<file path="config.mk">
export PLATFORM = asap7
export DESIGN_NAME = bldc_commutator
export DESIGN_NICKNAME = d
export VERILOG_FILES = /design/src/rtl/bldc_commutator_pkg.sv /design/src/rtl/bldc_commutator_hall_filter.sv /design/src/rtl/bldc_commutator.sv
export SDC_FILE = /design/constraint.sdc
export NUM_CORES = 1
export LEC_CHECK = 0
export ABC_AREA = 1
export CORE_AREA = 1 1 10.2 10.4
export CORNER = WC
export DETAILED_ROUTE_END_ITERATION = 6
export DIE_AREA = 0 0 11.2 11.4
export DONT_BUFFER_PORTS = 1
export PLACE_DENSITY = 0.84
export SYNTH_ARGS = -nofsm -noshare
export SYNTH_HDL_FRONTEND = slang
export SYNTH_SLANG_ARGS = --single-unit
</file>
<file path="constraint.sdc">
# times in ps, capacitances in fF
create_clock -name clk_i -period 625 [get_ports clk_i]
set_clock_uncertainty 10 [all_clocks]
set_input_delay 125 -clock clk_i [delete_from_list [all_inputs] [get_ports clk_i]]
set_output_delay 125 -clock clk_i [all_outputs]
set_load 2 [all_outputs]
</file>
<file path="src/rtl/bldc_commutator_pkg.sv">
// Shared types for the BLDC commutator: FSM states, gate-pattern struct and the
// six-step commutation table keyed by hall code and rotation direction.
package bldc_commutator_pkg;

  typedef enum logic [2:0] {
    ST_IDLE  = 3'd0,
    ST_DEAD  = 3'd1,
    ST_RUN   = 3'd2,
    ST_FAULT = 3'd3
  } state_e;

  localparam logic [2:0] HALL_BAD_LO = 3'b000;
  localparam logic [2:0] HALL_BAD_HI = 3'b111;

  typedef struct packed {
    logic [2:0] h;
    logic [2:0] l;
  } gate_pat_t;

  function automatic logic hall_valid(input logic [2:0] code);
    return (code != HALL_BAD_LO) && (code != HALL_BAD_HI);
  endfunction

  // Forward table; reverse rotation swaps the high and low phase.
  function automatic gate_pat_t comm_pattern(input logic [2:0] code, input logic dir);
    gate_pat_t fwd;
    gate_pat_t res;
    fwd = '0;
    case (code)
      3'b101: begin fwd.h = 3'b001; fwd.l = 3'b010; end
      3'b100: begin fwd.h = 3'b001; fwd.l = 3'b100; end
      3'b110: begin fwd.h = 3'b010; fwd.l = 3'b100; end
      3'b010: begin fwd.h = 3'b010; fwd.l = 3'b001; end
      3'b011: begin fwd.h = 3'b100; fwd.l = 3'b001; end
      3'b001: begin fwd.h = 3'b100; fwd.l = 3'b010; end
      default: fwd = '0;
    endcase
    res.h = dir ? fwd.l : fwd.h;
    res.l = dir ? fwd.h : fwd.l;
    return res;
  endfunction

endpackage

</file>
<file path="src/rtl/bldc_commutator_hall_filter.sv">
// Hall input conditioning: two-flop synchroniser followed by a debounce that
// accepts a code only after HALL_FILT consecutive identical samples.
module bldc_commutator_hall_filter #(
  parameter int HALL_FILT = 3
) (
  input  logic       clk_i,
  input  logic       rst_ni,
  input  logic [2:0] hall_i,
  output logic [2:0] code_o,
  output logic       chg_o
);

  localparam int RUN_W = $clog2(HALL_FILT + 1);

  logic [2:0]       sync1_q, sync2_q, last_q, code_q;
  logic [RUN_W-1:0] run_q, run_d;
  logic             chg_q, accept;

  // Run length saturates at HALL_FILT so a stable input never wraps the count.
  always_comb begin
    run_d = RUN_W'(1);
    if (sync2_q == last_q) begin
      run_d = (run_q == RUN_W'(HALL_FILT)) ? run_q : run_q + 1'b1;
    end
    accept = (run_d == RUN_W'(HALL_FILT)) && (sync2_q != code_q);
  end

  always_ff @(posedge clk_i or negedge rst_ni) begin
    if (!rst_ni) begin
      sync1_q <= '0;
      sync2_q <= '0;
      last_q  <= '0;
      run_q   <= '0;
      code_q  <= '0;
      chg_q   <= 1'b0;
    end else begin
      sync1_q <= hall_i;
      sync2_q <= sync1_q;
      last_q  <= sync2_q;
      run_q   <= run_d;
      chg_q   <= accept;
      if (accept) code_q <= sync2_q;
    end
  end

  assign code_o = code_q;
  assign chg_o  = chg_q;

endmodule

</file>
<file path="src/rtl/bldc_commutator.sv">
// Six-step BLDC commutation sequencer: hall-driven FSM with dead-time, soft-start
// duty ramp for the external PWM modulator, stall detection and registered gates.
module bldc_commutator
  import bldc_commutator_pkg::*;
#(
  parameter int DUTY_W    = 4,
  parameter int DEADTIME  = 8,
  parameter int RAMP_DIV  = 1024,
  parameter int HALL_FILT = 3,
  parameter int STALL_CYC = 2**20
) (
  input  logic              clk_i,
  input  logic              rst_ni,
  input  logic              en_i,
  input  logic              dir_i,
  input  logic [DUTY_W-1:0] duty_tgt_i,
  input  logic [2:0]        hall_i,
  input  logic              pwm_in_i,
  output logic [DUTY_W-1:0] duty_out_o,
  output logic              pwm_en_o,
  output logic [2:0]        gate_h_o,
  output logic [2:0]        gate_l_o,
  output logic              fault_o,
  output logic [2:0]        state_o
);

  localparam int DEAD_W  = $clog2(DEADTIME + 1);
  localparam int RAMP_W  = $clog2(RAMP_DIV + 1);
  localparam int STALL_W = $clog2(STALL_CYC + 1);

  state_e              state_q, state_d;
  logic [DEAD_W-1:0]   dead_q, dead_d;
  logic [RAMP_W-1:0]   ramp_q, ramp_d;
  logic [DUTY_W-1:0]   duty_q, duty_d;
  logic [STALL_W-1:0]  stall_q, stall_d;
  logic                dir_q, dir_d;
  logic [2:0]          gate_h_q, gate_h_d, gate_l_q, gate_l_d;
  logic [2:0]          code;
  logic                chg, code_ok, stall_hit, run_next, ramp_active;
  gate_pat_t           pat;

  bldc_commutator_hall_filter #(.HALL_FILT(HALL_FILT)) u_hall_filter (
    .clk_i  (clk_i),
    .rst_ni (rst_ni),
    .hall_i (hall_i),
    .code_o (code),
    .chg_o  (chg)
  );

  assign code_ok   = hall_valid(code);
  assign pat       = comm_pattern(code, dir_i);
  assign stall_hit = (state_q == ST_RUN) && (stall_q == STALL_W'(STALL_CYC));

  always_comb begin
    state_d = state_q;
    case (state_q)
      ST_IDLE:  if (en_i && code_ok) state_d = ST_DEAD;
      ST_DEAD: begin
        if (!code_ok) state_d = ST_FAULT;
        else if (!chg && dead_q == DEAD_W'(DEADTIME - 1)) state_d = ST_RUN;
      end
      ST_RUN: begin
        if (!code_ok || stall_hit) state_d = ST_FAULT;
        else if (chg || dir_i != dir_q) state_d = ST_DEAD;
      end
      ST_FAULT: state_d = ST_FAULT;
      default:  state_d = ST_IDLE;
    endcase
    // Dropping EN overrides everything, including a fault raised this cycle.
    if (!en_i) state_d = ST_IDLE;
  end

  // A fresh code while in DEAD restarts the dead-time window.
  assign dead_d = (state_q == ST_DEAD && !chg) ? dead_q + 1'b1 : '0;

  assign ramp_active = (state_d == ST_DEAD) || (state_d == ST_RUN);

  always_comb begin
    ramp_d = '0;
    duty_d = '0;
    if (ramp_active) begin
      duty_d = duty_q;
      if (ramp_q == RAMP_W'(RAMP_DIV - 1)) begin
        if (duty_q < duty_tgt_i)      duty_d = duty_q + 1'b1;
        else if (duty_q > duty_tgt_i) duty_d = duty_q - 1'b1;
      end else begin
        ramp_d = ramp_q + 1'b1;
      end
    end
  end

  // Zero duty means no torque, so a motionless rotor is not a stall then.
  assign stall_d = (state_q != ST_RUN || chg || duty_q == '0) ? '0 :
                   (stall_q == STALL_W'(STALL_CYC)) ? stall_q : stall_q + 1'b1;

  assign run_next = (state_d == ST_RUN);
  assign dir_d    = run_next ? dir_i : dir_q;

  for (genvar gi = 0; gi < 3; gi++) begin : g_phase
    assign gate_h_d[gi] = run_next & pat.h[gi] & pwm_in_i;
    assign gate_l_d[gi] = run_next & pat.l[gi];
  end

  always_ff @(posedge clk_i or negedge rst_ni) begin
    if (!rst_ni) begin
      state_q  <= ST_IDLE;
      dead_q   <= '0;
      ramp_q   <= '0;
      duty_q   <= '0;
      stall_q  <= '0;
      dir_q    <= 1'b0;
      gate_h_q <= '0;
      gate_l_q <= '0;
    end else begin
      state_q  <= state_d;
      dead_q   <= dead_d;
      ramp_q   <= ramp_d;
      duty_q   <= duty_d;
      stall_q  <= stall_d;
      dir_q    <= dir_d;
      gate_h_q <= gate_h_d;
      gate_l_q <= gate_l_d;
    end
  end

  assign duty_out_o = duty_q;
  assign pwm_en_o   = (state_q == ST_DEAD) || (state_q == ST_RUN);
  assign gate_h_o   = gate_h_q;
  assign gate_l_o   = gate_l_q;
  assign fault_o    = (state_q == ST_FAULT);
  assign state_o    = state_q;

endmodule

</file>
==> impl_metrics.tcl, run 1 <==
set metrics [dict create \
    min-delay-start "pwm_in_i" \
    async_flop_share_pct 100.0 \
    reg2reg_to "ramp_q[10]" \
    globalplace.congestion 0.5748 \
    finalSetupViolations 0 \
    yosys.cell_types.count 32 \
    vias_per_cell 6.010 \
    ys_seq_area_share_pct 47.38 \
    max_slew_margin_pct 36.70 \
    cts_max_path_buffers 2 \
    drv_slew 0 \
    cp_max_fo 15 \
    rsz0062_at_grt "false" \
    final_nets 449 \
    firstDrtPassIters 3 \
    fin_cells 508 \
    endpoint_kind "flip-flop" \
    die_y_microns 11.40 \
    fin_setup_tns_ps 0 \
    area_growth_pct 12.61 \
    period_needed_ps 569.6 \
    wirelength_microns 735 \
    r2r_slack_ps 55 \
    yosysWarnings 1 \
    hold_path.class "in -> reg" \
    nFillCells 416 \
    worst_ep_required_time_ps 675 \
    cts.sinks 64 \
    syn_avg_cell_area_sq_um 0.1446 \
    cts_tree "built" \
    start_util_pct 61.12 \
    core_area_sq_um 83.78 \
    grt_max_degree 65 \
    num_antenna_cells 0 \
    timing.rr.start "u_hall_filter.code_o[1]" \
    grt_pass1_wl_microns 1263 \
    drt-initial-drc-count 66 \
    ys.flop_type "DFFASRHQNx1" \
    num_vias 3053 \
    timing.hold.ws_ps 9.952 \
    wire_per_inst_microns 1.447 \
    post-route-period-util_pct 91.14 \
    grt_pass1_vias 2944 \
    ys_seq_elements 64 \
    portBuffers 0 \
    setup.worst_path.start_class "flip-flop" \
    syn_area_sq_um 51.21 \
    clk_latency_ps 98 \
    seqCellArea_sq_um 24.26 \
    core.rowCount 34 \
    outcome "complete, no violations" \
    drive_gt1_share_pct 21.59 \
    maxCapViolCount 0 \
    root_buffer "BUFx2" \
    clkTransAtPathRegs_ps 57 \
    grt.overflow.total 0 \
    numCtsBuffers 9 \
    worst-slew-pin-transition_ps 202.6 \
    die_w_microns 11.20 \
    crit_arrival_ps 620 \
    ant_nets 0 \
    critPathLaunch "u_hall_filter.code_o[1]" \
    place_inst 486 \
    hold_violations 0 \
    drc 0 \
    hpwl_microns 559.4 \
    p_per_area_nw_per_um2 3505 \
    grt.total_usage_pct 7.570 \
    dieArea_sq_um 127.7 \
    reg2reg_depth 10 \
    syn_inst 354 \
    cts.htree.levels 3 \
    max_freq_mhz 1756 \
    critPathKind "reg -> reg" \
    io_pins 27 \
    leakage_uw 0.5320 \
    max-vdd-ir-drop_v 0.001535 \
    crit_end "ramp_q[10]" \
    multi_input_area_sq_um 23.46 \
]
==> routing by layer <==
metal | track usage (%) | vias up | wire (microns)
M1 | - | 1200 | -
M2 | 16.38 | 1708 | 261
M3 | 15.79 | 118 | 392
M4 | 2.636 | 27 | 60
M5 | 2.261 | 0 | 20
M6 | 0 | 0 | 0
M7 | 0 | - | 0
==> worst max-delay path: stages (launching register included) <==
cell	delay, ps
DFFASRHQNx1	124
INVx1	49
NOR2x1	39
NOR3x1	41
NOR2x1	23
INVx1	19
OA21x2	35
INVx2	11
AOI21x1	21
XNOR2x2	123
NOR2x1	28
==> where the power goes <==
part           internal (uW)  switching, uW  leakage [uW]
logic                   23.3           44.3         0.386
clock network           20.6           36.3        0.0209
registers               69.4           7.63         0.125
total                    113           88.2         0.532
==> flip-flops by register name (all words and copies together), names as in the netlist <==
register / cells
dead_q: 4
gate_l_o: 3
stall_q: 21
u_hall_filter.code_o: 3
u_hall_filter.sync1_q: 3
u_hall_filter.last_q: 3
duty_out_o: 4
u_hall_filter.run_q: 2
u_hall_filter.chg_o: 1
gate_h_o: 3
dir_q: 1
state_o: 2
ramp_q: 11
u_hall_filter.sync2_q: 3
==> kinds of logic after synthesis <==
kind of cell,synth area share (%)
and+or+nand+nor,30.24
AOI/OAI and AO/OA,9.880
DFF,47.38
other,0.1708
xor gates and xnor gates,4.385
buffers and inverters,6.634
adders and majority gates,1.310
==> layout by cell type (no fill, tap or decap), types with 3 or more instances in the layout <==
master	netlist	routed
OA21x2	9	9
AND2x2	18	18
XNOR2x2	7	7
NOR3x1	8	8
OAI21x1	7	7
AO21x1	15	15
AND4x2	3	3
TIEHIx1	1	64
XOR2x2	7	7
NAND2x1	32	32
OR2x2	5	5
BUFx2	4	21
NOR2x2	10	10
AOI21x1	7	7
OR3x1	5	5
AO22x1	3	3
INVx1	59	59
INVx3	0	3
AND3x1	26	26
NAND3x1	5	5
DFFASRHQNx1	64	64
NOR2x1	43	43
==> stage by stage <==
stage          util, %  instance area [sq um]  worst slack, ps  total power, uW
3_5_place_dp     66.55                  55.75            63.63            144.8
3_3_place_gp     66.55                  55.75            73.50            143.9
2_1_floorplan        -                  53.96            77.97            145.0
6_report         68.83                  57.66            55.40            202.1
5_1_grt          68.83                  57.66            34.23            210.3
4_1_cts          68.66                  57.52            55.41            202.9
==> Yosys cell counts, types with 8 or more instances <==
master,n,area (sq um)
AO21x1,15,1.312
NOR2x2,10,1.458
AND2x2,18,1.575
NAND2x1,32,2.799
OA21x2,9,0.9185
NOR3x1,8,1.283
AND3x1,26,2.274
NOR2x1,43,3.762
DFFASRHQNx1,64,24.26
INVx1,59,2.581
==> how the worst min path moves through the flow <==
stage | slack (ps) | depth (start not counted) | end
6_report | 10 | 1 | gate_h_o[1]
5_1_grt | 0.4 | 1 | u_hall_filter.sync1_q[2]
4_1_cts | 5 | 1 | u_hall_filter.sync1_q[1]
3_5_place_dp | 59 | 1 | u_hall_filter.sync2_q[0]
3_3_place_gp | 58 | 1 | u_hall_filter.sync2_q[2]
2_1_floorplan | 57 | 1 | u_hall_filter.sync2_q[0]
==> area by class of cell <==
cell class                      instances  area share [%]
Clock inverter                          6          0.8850
Multi-Input combinational cell        221           40.68
Clock buffer                           10           1.492
Timing Repair Buffer                   13           1.820
Inverter                               61           4.678
Sequential cell                        64           42.07
Tap cell                               68           3.439
Tie cell                               65           4.930
==> what timing repair did <==
item	in CTS	in global routing
hold endpoints to repair	67	2
hold buffers	4	2
setup buffers	0	0
No activity file was read; power rests on OpenSTA's default activity.
==> run 2, diff against run 1 <==
- CORE_AREA: 1 1 10.2 10.4 -> 1 1 10 10.2
- DIE_AREA: 0 0 11.2 11.4 -> 0 0 11 11.2
- PLACE_DENSITY: 0.84 -> 0.87
- clock period: 625 -> 720 ps (I/O delays scaled with it)
==> run 2 against run 1 <==
Effect of this change:
- utilization is 2.6 points higher
- via count is 0.95% lower
- total power is 13% lower
- count of clock-buffer cells in the layout is 2 higher
- highest routed layer unchanged
==> impl_metrics.tcl, run 2 (synthesis results as in run 1) <==
set metrics [dict create \
    postCtsSetupRepairBufs 0 \
    largest_reg_flops 21 \
    grtUsagem4_pct 1.818 \
    r2r_slack_ps 94 \
    io_pins 27 \
    drt-initial-drc-count 97 \
    grt_pass1_wl_microns 1273 \
    die_y_microns 11.20 \
    grt.overflow.total 0 \
    num_vias 3024 \
    max-vdd-ir-drop_v 0.001104 \
    timing.rr.start "u_hall_filter.code_o[0]" \
    start_util_pct 64.11 \
    worst-slew-pin-transition_ps 205.7 \
    cts_tree "built" \
    finalSetupViolations 0 \
    cts.sinks 64 \
    reg2reg_depth 10 \
    cp_num_buf_inv 3 \
    worst_ep_required_time_ps 768 \
    fin_setup_tns_ps 0 \
    num_antenna_cells 0 \
    max_slew_margin_pct 35.71 \
    largestRegisters "stall_q (21), ramp_q (11)" \
    wirelength_microns 744 \
    pre_cts_ws_ps 106.8 \
    setup.worst_path.start_class "flip-flop" \
    area_growth_pct 11.39 \
    final_nets 441 \
    cts.htree.levels 3 \
    wire_per_inst_microns 1.494 \
    grtUsagem2_pct 16.34 \
    crit_arrival_ps 673 \
    worstPathCellList "INVx1 -> NOR2x1 -> NOR3x1 -> NOR2x1 -> INVx1 -> OA21x2 -> INVx2 -> AOI21x1 -> XNOR2x2 -> NOR2x1" \
    numCtsBuffers 9 \
    holdPathEnd "gate_h_o[2]" \
    hold_violations 0 \
    grt_max_degree 41 \
    maxCapViolCount 0 \
    top_register "stall_q" \
    cts_max_path_buffers 2 \
    portBuffers 0 \
    cp_slowest_cell "XNOR2x2" \
    timing.hold.ws_ps 30.80 \
    path_common_cell "NOR2x1" \
    cp_max_fo 15 \
    core_area_sq_um 79.87 \
    period_needed_ps 625.5 \
    clkTransAtPathRegs_ps 52 \
    grt_pass1_vias 2974 \
    grt.total_usage_pct 7.942 \
    hold_path.class "in -> reg" \
    min_path_cells 1 \
    root_buffer "BUFx2" \
    hpwl_microns 548.3 \
    cpPeakStageDelay_ps 140 \
    dieArea_sq_um 123.2 \
    final_cell_mix "DFFASRHQNx1, TIEHIx1, INVx1, NOR2x1, NAND2x1" \
    drive_gt1_share_pct 20.14 \
    p_per_area_nw_per_um2 3088 \
    drv_slew 0 \
    min-delay-start "pwm_in_i" \
    rsz0062_at_grt "false" \
    outcome "complete, no violations" \
    endpoint_kind "flip-flop" \
    critPathTopFamily "XOR/XNOR gates" \
    ant_nets 0 \
    post-route-period-util_pct 86.88 \
    busiest_layer "M3" \
    clk_latency_ps 94 \
    globalplace.congestion 0.5504 \
    firstDrtPassIters 4 \
    drc 0 \
    core.rowCount 33 \
    die_w_microns 11 \
    max_freq_mhz 1599 \
    nFillCells 414 \
    critPathKind "reg -> reg" \
    reg2reg_to "ramp_q[10]" \
    vias_per_cell 6.072 \
    leakage_uw 0.5193 \
    fin_ws_ps 94.46 \
    grt_use_m3_pct 17.42 \
]
==> run 2: cell types whose count changed in the layout (fill, tap and decap cells not counted) <==
cell	before	now
INVx3	3	2
INVx5	2	1
BUFx10	1	0
BUFx2	21	14
BUFx8	1	2
BUFx6f	0	1
==> run 2: worst register-to-register path: cells and delay by family, from the launching register on <==
kind / cells / stage delay, ps
XOR/XNOR: 1 / 141
AND/OR/NAND/NOR: 4 / 138
flip-flops: 1 / 125
AO/OA/AOI/OAI: 2 / 94
buffers and inverters: 3 / 82
==> run 2: metal layers <==
| metal | routed length, microns | vias to the layer above |
|---|---|---|
| M7 | 0 | - |
| M6 | 0 | 0 |
| M5 | 29 | 0 |
| M4 | 55 | 29 |
| M3 | 406 | 137 |
| M2 | 253 | 1674 |
| M1 | - | 1184 |
==> run 2: what timing repair did <==
action / in CTS / in global routing
hold buffers: 2 / 3
hold endpoints to repair: 40 / 3
setup endpoints to repair: 0 / 0
==> run 2: layout make-up <==
type | instances | area, sq um | area share (%)
sequential | 64 | 24.26 | 42.54
multi-input combinational | 221 | 23.46 | 41.13
tie | 65 | 2.843 | 4.985
inverter | 61 | 2.697 | 4.729
tap | 66 | 1.925 | 3.374
clock buffer | 12 | 1.079 | 1.892
timing repair buffer | 5 | 0.4374 | 0.7669
clock inverter | 4 | 0.3353 | 0.5879
==> run 2: metrics by stage <==
stage,instance area (sq um),total power [uW],utilization (%),std cells
global route,57.04,183.2,71.41,498
floorplan,53.96,125.9,-,417
detailed placement,55.19,125.8,69.09,477
global placement,55.19,124.3,69.09,477
CTS,56.82,176.5,71.14,495
finish,57.04,176.1,71.41,498
==> run 2: worst max-delay path by stage <==
stage,startpoint,endpoint,slack (ps),cells past startpoint
after floorplan,duty_tgt_i[3],duty_out_o[3],156,12
after global placement,u_hall_filter.code_o[2],ramp_q[10],125,10
after detailed placement,u_hall_filter.code_o[0],duty_out_o[3],107,10
after CTS,u_hall_filter.code_o[2],duty_out_o[3],97,10
after global routing,u_hall_filter.code_o[2],duty_out_o[3],71,10
final,u_hall_filter.code_o[0],ramp_q[10],94,10
==> run 2: power breakdown <==
group          internal [uW]  switching, uW
Combinational           19.9           38.7
Clock                   20.4           29.7
Sequential              60.3           6.65
Total                    101           75.1
==> run 3, diff against run 2 <==
- ABC_AREA: 1 -> default
- CORE_AREA: 1 1 10 10.2 -> 1 1 9.8 10
- DIE_AREA: 0 0 11 11.2 -> 0 0 10.8 11
- SYNTH_HIERARCHICAL: default -> 1
- SYNTH_MINIMUM_KEEP_SIZE: default -> 0
==> run 3 against run 2 <==
Effect of this change:
- critical path depth rose by 1
- utilization down 2.4 points
- synthesized area is 5.5% lower
- die area decreased by 3.6%
- critical endpoint is now duty_out_o[3]
- highest routed layer unchanged
==> impl_metrics.tcl, run 3 <==
set metrics [dict create \
    hpwl_microns 495.3 \
    ys.flop_type "DFFASRHQNx1" \
    cts.htree.levels 3 \
    worstPathCellList "OA211x2 -> AO21x1 -> OR2x2 -> MAJx2 -> INVx1 -> FAx1 -> INVx1 -> OAI21x1 -> AO21x1 -> XNOR2x2 -> AND2x2" \
    syn_area_sq_um 48.39 \
    synth_top_area_share_pct 50.14 \
    max_freq_mhz 1692 \
    min_path_cells 1 \
    hold_violations 0 \
    max-vdd-ir-drop_v 0.001044 \
    min-delay-start "pwm_in_i" \
    period_needed_ps 591.1 \
    finalSetupViolations 0 \
    portBuffers 0 \
    grt.total_usage_pct 7.715 \
    grt_pass1_wl_microns 1199 \
    wire_per_inst_microns 1.544 \
    drv_slew 0 \
    critPathKind "reg -> reg" \
    core_area_sq_um 77.94 \
    hold_buffers 4 \
    io_pins 27 \
    ys_seq_area_share_pct 50.14 \
    syn_inst 314 \
    wirelength_microns 687 \
    synthTopCellsByArea "DFFASRHQNx1, AND3x1, XOR2x2, NAND2x1, OR3x1" \
    max_slew_margin_pct 31.76 \
    root_buffer "BUFx2" \
    p_per_area_nw_per_um2 3300 \
    drc 0 \
    timing.rr.start "duty_out_o[2]" \
    outcome "complete, no violations" \
    globalplace.congestion 0.4994 \
    rsz0062_at_grt "false" \
    start_util_pct 62.08 \
    cp_max_fo 6 \
    grt_pass1_vias 2793 \
    cp_slowest_cell "DFFASRHQNx1" \
    cts.sinks 64 \
    num_antenna_cells 0 \
    leakage_uw 0.5082 \
    grt.overflow.total 0 \
    largest_reg_flops 21 \
    setup.worst_path.start_class "flip-flop" \
    cts_max_path_buffers 2 \
    worst-slew-pin-transition_ps 218.4 \
    final_nets 387 \
    yosysTopAreaCell "DFFASRHQNx1" \
    area_growth_pct 11.12 \
    ant_nets 0 \
    top_register "stall_q" \
    crit_arrival_ps 647 \
    reg2reg_to "duty_out_o[3]" \
    finalPower_uw 177.4 \
    endpoint_kind "flip-flop" \
    final_cell_mix "DFFASRHQNx1, TIEHIx1, AND3x1, INVx1, NAND2x1" \
    cpPeakStageDelay_ps 129 \
    die_w_microns 10.80 \
    yosysWarnings 33 \
    fin_setup_tns_ps 0 \
    vias_per_cell 6.604 \
    postCtsSetupRepairBufs 0 \
    yosysMostFrequentCell "DFFASRHQNx1" \
    reg2reg_depth 11 \
    largestRegisters "stall_q (21), ramp_q (11)" \
    num_vias 2939 \
    post-route-period-util_pct 82.09 \
    worst_ep_required_time_ps 776 \
    grt_max_degree 65 \
    holdPathEnd "gate_h_o[2]" \
    cts_tree "built" \
    async_flop_share_pct 100.0 \
    dieArea_sq_um 118.8 \
    clkTransAtPathRegs_ps 50 \
    yosys-top-cells-count "DFFASRHQNx1, AND3x1, INVx1" \
    drt-initial-drc-count 65 \
    firstDrtPassIters 3 \
    syn_avg_cell_area_sq_um 0.1541 \
    core.rowCount 33 \
    ys_seq_elements 64 \
    r2r_slack_ps 129 \
    clk_latency_ps 96 \
    numCtsBuffers 9 \
    die_y_microns 11 \
    drive_gt1_share_pct 24.80 \
    hold_path.class "in -> reg" \
    maxCapViolCount 0 \
    yosys.cell_types.count 36 \
]
==> run 3: cell count changes in the layout (fill, tap and decap cells not counted), moves of 10 or more <==
cell     before  now
OR3x1         5   18
AND3x1       26   39
XOR2x2        7   18
NAND2x1      32   19
NOR2x1       43    5
INVx1        59   34
NOR2x2       10    0
==> run 3: worst max-delay path: cells and delay by family (launching register included) <==
kind | cells | cell delay, ps
flip-flops | 1 | 129
AO/OA/AOI/OAI | 4 | 184
AND/OR/NAND/NOR | 2 | 76
buffers and inverters | 2 | 50
XOR/XNOR | 1 | 43
adder cells (fa/ha/maj) | 2 | 71
==> run 3: worst max-delay path by stage <==
stage	startpoint	endpoint
after floorplan	duty_tgt_i[2]	duty_out_o[3]
after global placement	duty_tgt_i[2]	duty_out_o[3]
after detailed placement	duty_tgt_i[2]	duty_out_o[3]
after CTS	duty_out_o[2]	duty_out_o[3]
after global routing	duty_out_o[2]	duty_out_o[3]
final	duty_out_o[2]	duty_out_o[3]
==> run 3: cells by family after synthesis <==
family / Yosys count / share of synthesized area [%]
other: 3 / 0.2712
AO/OA/AOI/OAI: 39 / 9.431
flip-flops: 64 / 50.14
buffers and inverters: 51 / 5.785
AND/OR/NAND/NOR: 128 / 24.71
XOR/XNOR: 27 / 8.979
adder cells (fa/ha/maj): 2 / 0.6930
==> run 3: final cells by class <==
type,count,area (sq um)
clock inverter,3,0.2479
tap,66,1.925
fill,361,24.17
inverter,34,1.487
sequential,64,24.26
timing repair buffer,4,0.3937
clock buffer,13,1.414
tie,65,2.843
multi-input combinational,196,21.20
==> run 3: where the power goes <==
part | internal, uW | leakage, uW | switching (uW) | total [uW]
clock network | 27.7 | 0.0275 | 29.1 | 56.8
registers | 61.7 | 0.126 | 7.44 | 69.2
logic | 23.7 | 0.354 | 27.3 | 51.4
total | 113 | 0.508 | 63.8 | 177
==> run 3: metal layers <==
metal  wire, microns  part of all wire [%]  vias to the layer above  track usage [%]
M4                64                   9.3                       28            2.837
M1                 -                     -                     1102                -
M6                 0                     0                        0                0
M2               245                    36                     1640            17.14
M3               354                    52                      169            15.36
M7                 0                     0                        -                0
M5                22                   3.2                        0            2.694
==> run 3: stage by stage <==
| stage | hold WS, ps | setup WS [ps] | cell area [sq um] | cells | utilization [%] |
|---|---|---|---|---|---|
| final | 25.46 | 128.9 | 53.77 | 445 | 68.99 |
| after global routing | 14.16 | 115.7 | 53.77 | 445 | 68.99 |
| after CTS | 23.92 | 130.2 | 53.77 | 445 | 68.99 |
| after detailed placement | 57.66 | 136.3 | 51.72 | 425 | 66.35 |
| after global placement | 57.21 | 145.9 | 51.72 | 425 | 66.35 |
| after floorplan | 57.23 | 152.8 | 51.10 | 376 | - |
